### src/rtl/port_rx.sv
// Ingress port: validates packet headers, buffers bytes store-and-forward, releases only whole packets.
// Optional statistics counters are built when PORT_RX_STATS_EN is defined.
module port_rx #(
  parameter int DEPTH   = 32,
  parameter int PORT_ID = 0
) (
  input  logic        clk,
  input  logic        rst_n,
  input  logic        in_valid,
  input  logic        in_sop,
  input  logic        in_eop,
  input  logic [7:0]  in_data,
  output logic        in_ready,
  output logic        out_valid,
  output logic        out_sop,
  output logic        out_eop,
  output logic [7:0]  out_data,
  output logic [3:0]  out_target,
  input  logic        out_ready,
  output logic        drop_pulse,
  output logic [15:0] rx_pkt_cnt,
  output logic [15:0] rx_drop_cnt,
  output logic [1:0]  dbg_state
);
  // Handshake: a byte moves only on a cycle where valid and ready are both high.
  localparam int AW = $clog2(DEPTH);
  localparam int PW = AW + 1;
  localparam logic [PW-1:0] PTR_ONE = PW'(1);

  typedef enum logic [1:0] {IDLE = 2'd0, BODY = 2'd1, DROP = 2'd2} state_e;

  state_e        state_q;
  logic [PW-1:0] wr_ptr_q, commit_ptr_q, rd_ptr_q;
  logic [4:0]    len_q;
  logic          drop_pulse_q;
  logic          out_valid_q, out_sop_q, out_eop_q, next_sop_q;
  logic [7:0]    out_data_q;
  logic [3:0]    out_target_q;
  logic [8:0]    mem_q [DEPTH];

  logic          accept, hdr_ok, over_len, commit_now, full, load;
  logic          hdr_wr, body_wr, wr_en;
  logic [PW-1:0] wr_addr, avail_ptr, used;
  logic [8:0]    rd_word;

  assign accept     = in_valid && in_ready;
  assign hdr_ok     = in_sop && !in_eop && (in_data[7:4] != 4'b0000) && !in_data[4+PORT_ID];
  assign over_len   = (len_q == 5'd16);
  assign commit_now = accept && (state_q == BODY) && !in_sop && !over_len && in_eop;

  // The byte held in the output register still owns its slot until it is taken.
  assign used     = wr_ptr_q - rd_ptr_q + {{(PW-1){1'b0}}, out_valid_q};
  assign full     = (used == PW'(DEPTH));
  assign in_ready = rst_n && ((state_q == DROP) || !full);

  // In IDLE/DROP wr_ptr equals commit_ptr, so a header always lands at commit_ptr.
  assign hdr_wr  = accept && hdr_ok && (state_q != DROP);
  assign body_wr = accept && (state_q == BODY) && !in_sop && !over_len;
  assign wr_en   = hdr_wr || body_wr;
  assign wr_addr = hdr_wr ? commit_ptr_q : wr_ptr_q;

  always_ff @(posedge clk) begin
    if (wr_en) mem_q[wr_addr[AW-1:0]] <= {in_eop, in_data};
  end

  always_ff @(posedge clk or negedge rst_n) begin
    if (!rst_n) begin
      state_q      <= IDLE;
      wr_ptr_q     <= '0;
      commit_ptr_q <= '0;
      len_q        <= '0;
      drop_pulse_q <= 1'b0;
    end else begin
      drop_pulse_q <= 1'b0;
      if (accept) begin
        case (state_q)
          IDLE: begin
            if (!in_sop) begin
              drop_pulse_q <= 1'b1;
            end else if (hdr_ok) begin
              wr_ptr_q <= commit_ptr_q + PTR_ONE;
              len_q    <= 5'd1;
              state_q  <= BODY;
            end else begin
              drop_pulse_q <= 1'b1;
              state_q      <= in_eop ? IDLE : DROP;
            end
          end
          BODY: begin
            if (in_sop) begin
              // Abandon the open packet and restart on this header in the same beat.
              drop_pulse_q <= 1'b1;
              if (hdr_ok) begin
                wr_ptr_q <= commit_ptr_q + PTR_ONE;
                len_q    <= 5'd1;
              end else begin
                wr_ptr_q <= commit_ptr_q;
                state_q  <= in_eop ? IDLE : DROP;
              end
            end else if (over_len) begin
              drop_pulse_q <= 1'b1;
              wr_ptr_q     <= commit_ptr_q;
              state_q      <= in_eop ? IDLE : DROP;
            end else begin
              wr_ptr_q <= wr_ptr_q + PTR_ONE;
              len_q    <= len_q + 5'd1;
              if (in_eop) begin
                commit_ptr_q <= wr_ptr_q + PTR_ONE;
                state_q      <= IDLE;
              end
            end
          end
          DROP: begin
            if (in_eop) state_q <= IDLE;
          end
          default: state_q <= IDLE;
        endcase
      end
    end
  end

  // Egress sees a commit in the same cycle it happens, so sop appears one cycle after eop.
  assign avail_ptr = commit_now ? (wr_ptr_q + PTR_ONE) : commit_ptr_q;
  assign load      = (!out_valid_q || out_ready) && (rd_ptr_q != avail_ptr);
  assign rd_word   = mem_q[rd_ptr_q[AW-1:0]];

  always_ff @(posedge clk or negedge rst_n) begin
    if (!rst_n) begin
      rd_ptr_q     <= '0;
      out_valid_q  <= 1'b0;
      out_sop_q    <= 1'b0;
      out_eop_q    <= 1'b0;
      out_data_q   <= 8'h00;
      out_target_q <= 4'h0;
      next_sop_q   <= 1'b1;
    end else if (load) begin
      rd_ptr_q    <= rd_ptr_q + PTR_ONE;
      out_valid_q <= 1'b1;
      out_sop_q   <= next_sop_q;
      out_eop_q   <= rd_word[8];
      out_data_q  <= rd_word[7:0];
      next_sop_q  <= rd_word[8];
      if (next_sop_q) out_target_q <= rd_word[7:4];
    end else if (out_ready) begin
      out_valid_q <= 1'b0;
    end
  end

`ifdef PORT_RX_STATS_EN
  logic [15:0] pkt_cnt_q, drop_cnt_q;

  always_ff @(posedge clk or negedge rst_n) begin
    if (!rst_n) begin
      pkt_cnt_q  <= 16'h0000;
      drop_cnt_q <= 16'h0000;
    end else begin
      if (commit_now && (pkt_cnt_q != 16'hFFFF)) pkt_cnt_q <= pkt_cnt_q + 16'd1;
      if (drop_pulse_q && (drop_cnt_q != 16'hFFFF)) drop_cnt_q <= drop_cnt_q + 16'd1;
    end
  end

  assign rx_pkt_cnt  = pkt_cnt_q;
  assign rx_drop_cnt = drop_cnt_q;
`else
  assign rx_pkt_cnt  = 16'h0000;
  assign rx_drop_cnt = 16'h0000;
`endif

  assign out_valid  = out_valid_q;
  assign out_sop    = out_sop_q;
  assign out_eop    = out_eop_q;
  assign out_data   = out_data_q;
  assign out_target = out_target_q;
  assign drop_pulse = drop_pulse_q;
  assign dbg_state  = state_q;
endmodule

### config.mk
export PLATFORM = asap7
export DESIGN_NAME = port_rx
export DESIGN_NICKNAME = d
export VERILOG_FILES = /design/src/rtl/port_rx.sv
export SDC_FILE = /design/constraint.sdc
export NUM_CORES = 1
export LEC_CHECK = 0
export BUFFER_PORTS_ARGS = -buffer_cell BUFx2_ASAP7_75t_R
export CAP_MARGIN = 30
export CORE_UTILIZATION = 50
export CORNER = WC
export CTS_CLUSTER_DIAMETER = 8
export CTS_CLUSTER_SIZE = 16
export DETAILED_ROUTE_END_ITERATION = 12
export GPL_TIMING_DRIVEN = 1
export PLACE_DENSITY_LB_ADDON = 0.2
export REMOVE_ABC_BUFFERS = 1
export SLEW_MARGIN = 20
export SYNTH_ARGS = -nofsm -noshare
export SYNTH_HDL_FRONTEND = slang
export SYNTH_SLANG_ARGS = --single-unit
export TNS_END_PERCENT = 20
### constraint.sdc
# times in ps, capacitances in fF
create_clock -name clk -period 1216 [get_ports clk]
set_clock_uncertainty 10 [all_clocks]
set_input_delay 243.2 -clock clk [delete_from_list [all_inputs] [get_ports clk]]
set_output_delay 243.2 -clock clk [all_outputs]
set_load 1 [all_outputs]
==> reports/qor.csv <==
stage,metric,value,unit
floorplanning,fp.dieW,24.4,um
worst_hold_path,hp-start,out_data[2],
timing,min_period,1117,ps
finish,drive_above_1_share,23.5,%
worst_hold_path,hold_depth,1,
finish,layout.cells.non_filler,2147,
timing,max_freq,895,MHz
logic_synthesis,synth_top_area_cell,DFFHQNx1,
critical_path,crit_type,flip-flop to flip-flop,
logic_synthesis,synth_comb_area_leader,compound AO/OA/AOI/OAI gates,
logic_synthesis,ys_ff_latch,330,
routing,route.m4.wl,516,um
pwr,seq_power_share,37.3,%
job,cap_viol_max_count,0,
timing,relSlewSlack,23.4,%
timing,hold_violations,0,
logic_synthesis,synth_warnings,1,
clocking,cts_sinks,330,
pwr,power.density,4840,mW/mm^2
critical_path,worst_setup_path_start_kind,flip-flop,
logic_synthesis,synth-simple-area-share,23.4,%
critical_path,crit_family,simple AND/OR/NAND/NOR gates,
global_routing,grt_max_degree,98,
critical_path,timing.critical_path.buf_inv,4,
routing,vias_per_cell,7.69,
critical_path,worst_setup_path_end_kind,flip-flop,
routing,drc,0,
logic_synthesis,syn_inst,1969,
logic_synthesis,synth.distinct_cells,48,
clocking,path_clk_slew,20,ps
placement,gp_congestion,0.571,
critical_path,crit_required,1308,ps
floorplanning,core_area,494,um^2
floorplanning,ioPinCount,65,
routing,top_layer,M5,
critical_path,timing.critical_path.mode_cell,BUFx2,
timing,finalCritPeriodShare,91.9,%
logic_synthesis,synth-async-reset-ratio,12.7,%
finish,finalNetCount,1981,
clocking,cts.path.max_buffers,3,
floorplanning,dieHeight,24.4,um
worst_hold_path,min_path_type,flip-flop to flip-flop,
finish,final_common_cell,AO21x1,
logic_synthesis,synth-main-ff-cell,DFFHQNx1,
logic_synthesis,synth_xor_area_share,1.30,%
routing,wl_per_cell,2.46,um
critical_path,worstPathCellList,INVx1 > AND2x2 > FAx1 > BUFx2 > BUFx2 > AO32x1 > AO21x1 > OR4x1 > OAI21x1 > OR2x2 > AO33x2 > OR4x1 > BUFx2 > AND3x1 > XNOR2x1,
pwr,power_frac_comb,43.7,%
global_routing,grt_pass1_wl,7960,um
critical_path,r2r_start,wr_ptr_q[2],
pwr,swShare,34.5,%
finish,fill_cells,2564,
clocking,cts_tree,built,
pwr,power.net_switching,433,uW
critical_path,path_max_fanout,17,
placement,dp.cells,2071,
global_routing,grt_usage,10.5,%
critical_path,rr_worst_depth,15,
outcome,outcome,"complete, no violations",
clocking,cts_made_buffers,29,
routing,ant_nets,0,
critical_path,regToRegSetupSlack,99,ps
clocking,cts-htree-levels,1,
timing,tightestPinTransition,245,ps
worst_hold_path,whs_endpoint,out_data[2],
placement,detailedPlace.worstSlack,69.7,ps
logic_synthesis,syn_area,250,um^2
global_routing,gr-total-overflow,0,
logic_synthesis,synthAdderAreaFrac,0.0815,%
logic_synthesis,synth_compound_gate_area_share,24.0,%
timing,setup_ws,98.9,ps
pwr,total_power,1.25,mW
routing,num_vias,16500,
floorplanning,dieArea,594,um^2
pwr,peakVddDrop,0.00163,V
clocking,cts_root_buffer,BUFx8,
finish,multiInputGateArea,122,um^2
routing,totalWireLength,5280,um
placement,port_buffers,32,
logic_synthesis,yosysSeqAreaShare,39.9,%
critical_path,critPathLaunch,wr_ptr_q[2],
routing,wl_m3,2500,um
timing,drv_slew,0,
logic_synthesis,synth_area_leaders,"DFFHQNx1, AO21x1, NOR2x1",
critical_path,reg2reg_to,rd_ptr_q[1],
critical_path,cpMaxStageDelayCell,FAx1,
pwr,p_int,819,uW
pwr,pwr-share-clk,19.1,%
logic_synthesis,synth_top_area_share,33.5,%
critical_path,crit_path_max_incr_delay,127,ps
floorplanning,floorplan.rows,82,
timing,rsz0062_at_grt,false,
pwr,p_leak,3130,nW
logic_synthesis,syn_area_per_cell,0.127,um^2
routing,drt_iter0_drc,386,
routing,wl_m2,2150,um
finish,diodes,0,
global_routing,grt_pass1_vias,14300,
clocking,cts_resized,0,
floorplanning,initial_core_util,50.7,%
finish,seq_area,99.9,um^2
placement,hpwl,3350,um
critical_path,cp.arrival,1209,ps
finish,syn_to_final_growth,3.58,%
clocking,cts_hold_buffers,0,
routing,dr.pass1.iters,6,
finish,final_cell_mix,"AO21x1, DFFHQNx1, NOR2x1, NAND2x1, INVx1",
timing,setup_viol,0,
clocking,cts_setup_buffers,0,
finish,final_core_util,52.5,%
clocking,clock_latency,144,ps
[power by group through the flow]
stage | registers, mW | clock network [mW] | logic (mW)
3_5_place_dp | 0.475 | 0 | 0.536
4_1_cts | 0.467 | 0.242 | 0.538
3_3_place_gp | 0.474 | 0 | 0.533
2_1_floorplan | 0.510 | 0 | 0.430
5_1_grt | 0.473 | 0.250 | 0.573
6_report | 0.468 | 0.239 | 0.548
[flip-flops by register name, indices dropped and copies added (netlist names)]
| register | flops |
|---|---|
| dbg_state | 2 |
| out_eop | 1 |
| out_target | 4 |
| drop_pulse | 1 |
| commit_ptr_q | 6 |
| next_sop_q | 1 |
| out_valid | 1 |
| len_q | 5 |
| out_data | 8 |
| rd_ptr_q | 6 |
| wr_ptr_q | 6 |
| mem_q | 288 |
| out_sop | 1 |
[kinds of logic after synthesis]
family	count (synthesis)
AND/OR/NAND/NOR	654
AO/OA/AOI/OAI	605
buffers and inverters	357
flip-flops	330
XOR/XNOR	20
other	2
adder cells (fa/ha/maj)	1
[metrics by stage]
step	TNS, ps	instance area (um^2)	hold WS, ps
6_report	0	259	78.8
2_1_floorplan	-428760	232	70.2
4_1_cts	0	256	77.4
3_5_place_dp	0	244	76.2
3_3_place_gp	0	241	77.0
5_1_grt	0	259	79.0
[worst max path at each step]
stage                   to  slack (ps)  depth (start not counted)
2_1_floorplan  rd_ptr_q[0]       -1397                         10
3_3_place_gp   rd_ptr_q[1]          89                         14
3_5_place_dp   rd_ptr_q[1]          70                         14
4_1_cts        rd_ptr_q[1]          62                         14
5_1_grt        rd_ptr_q[1]          75                         15
6_report       rd_ptr_q[1]          99                         15
[Yosys cell counts, types with 2 or more instances]
master,number
AND2x2,69
AND3x1,51
AND4x1,34
AO21x1,340
AO21x2,8
AO221x1,4
AO31x2,2
AO32x1,8
AO33x2,4
AOI211x1,2
AOI21x1,13
AOI22x1,2
BUFx12f,14
BUFx2,134
BUFx3,24
BUFx4f,8
BUFx5,2
BUFx6f,36
DFFASRHQNx1,42
DFFHQNx1,288
INVx1,135
INVx2,2
INVx3,2
NAND2x1,139
NAND2x2,6
NAND3x1,2
NOR2x1,269
NOR3x1,2
OA211x2,94
OA21x2,89
OAI21x1,34
OAI22x1,2
OR2x2,10
OR3x1,60
OR4x1,8
OR5x1,2
XNOR2x1,3
XNOR2x2,13
XOR2x2,3
[cell type report]
| cell class | instances | share of cell area (%) |
|---|---|---|
| multi-input combinational | 1280 | 47.1 |
| timing repair buffer | 112 | 4.31 |
| clock inverter | 11 | 0.753 |
| sequential | 330 | 38.5 |
| tie | 74 | 1.25 |
| clock buffer | 37 | 3.78 |
| tap | 164 | 1.84 |
| inverter | 139 | 2.40 |
[layer usage]
| layer | global-route usage (%) | up-vias |
|---|---|---|
| M6 | 0 | 0 |
| M7 | 0 | - |
| M2 | 26.9 | 9112 |
| M3 | 20.7 | 875 |
| M4 | 1.95 | 92 |
| M1 | - | 6430 |
| M5 | 1.71 | 0 |
Power figures use the tool's default switching activity.
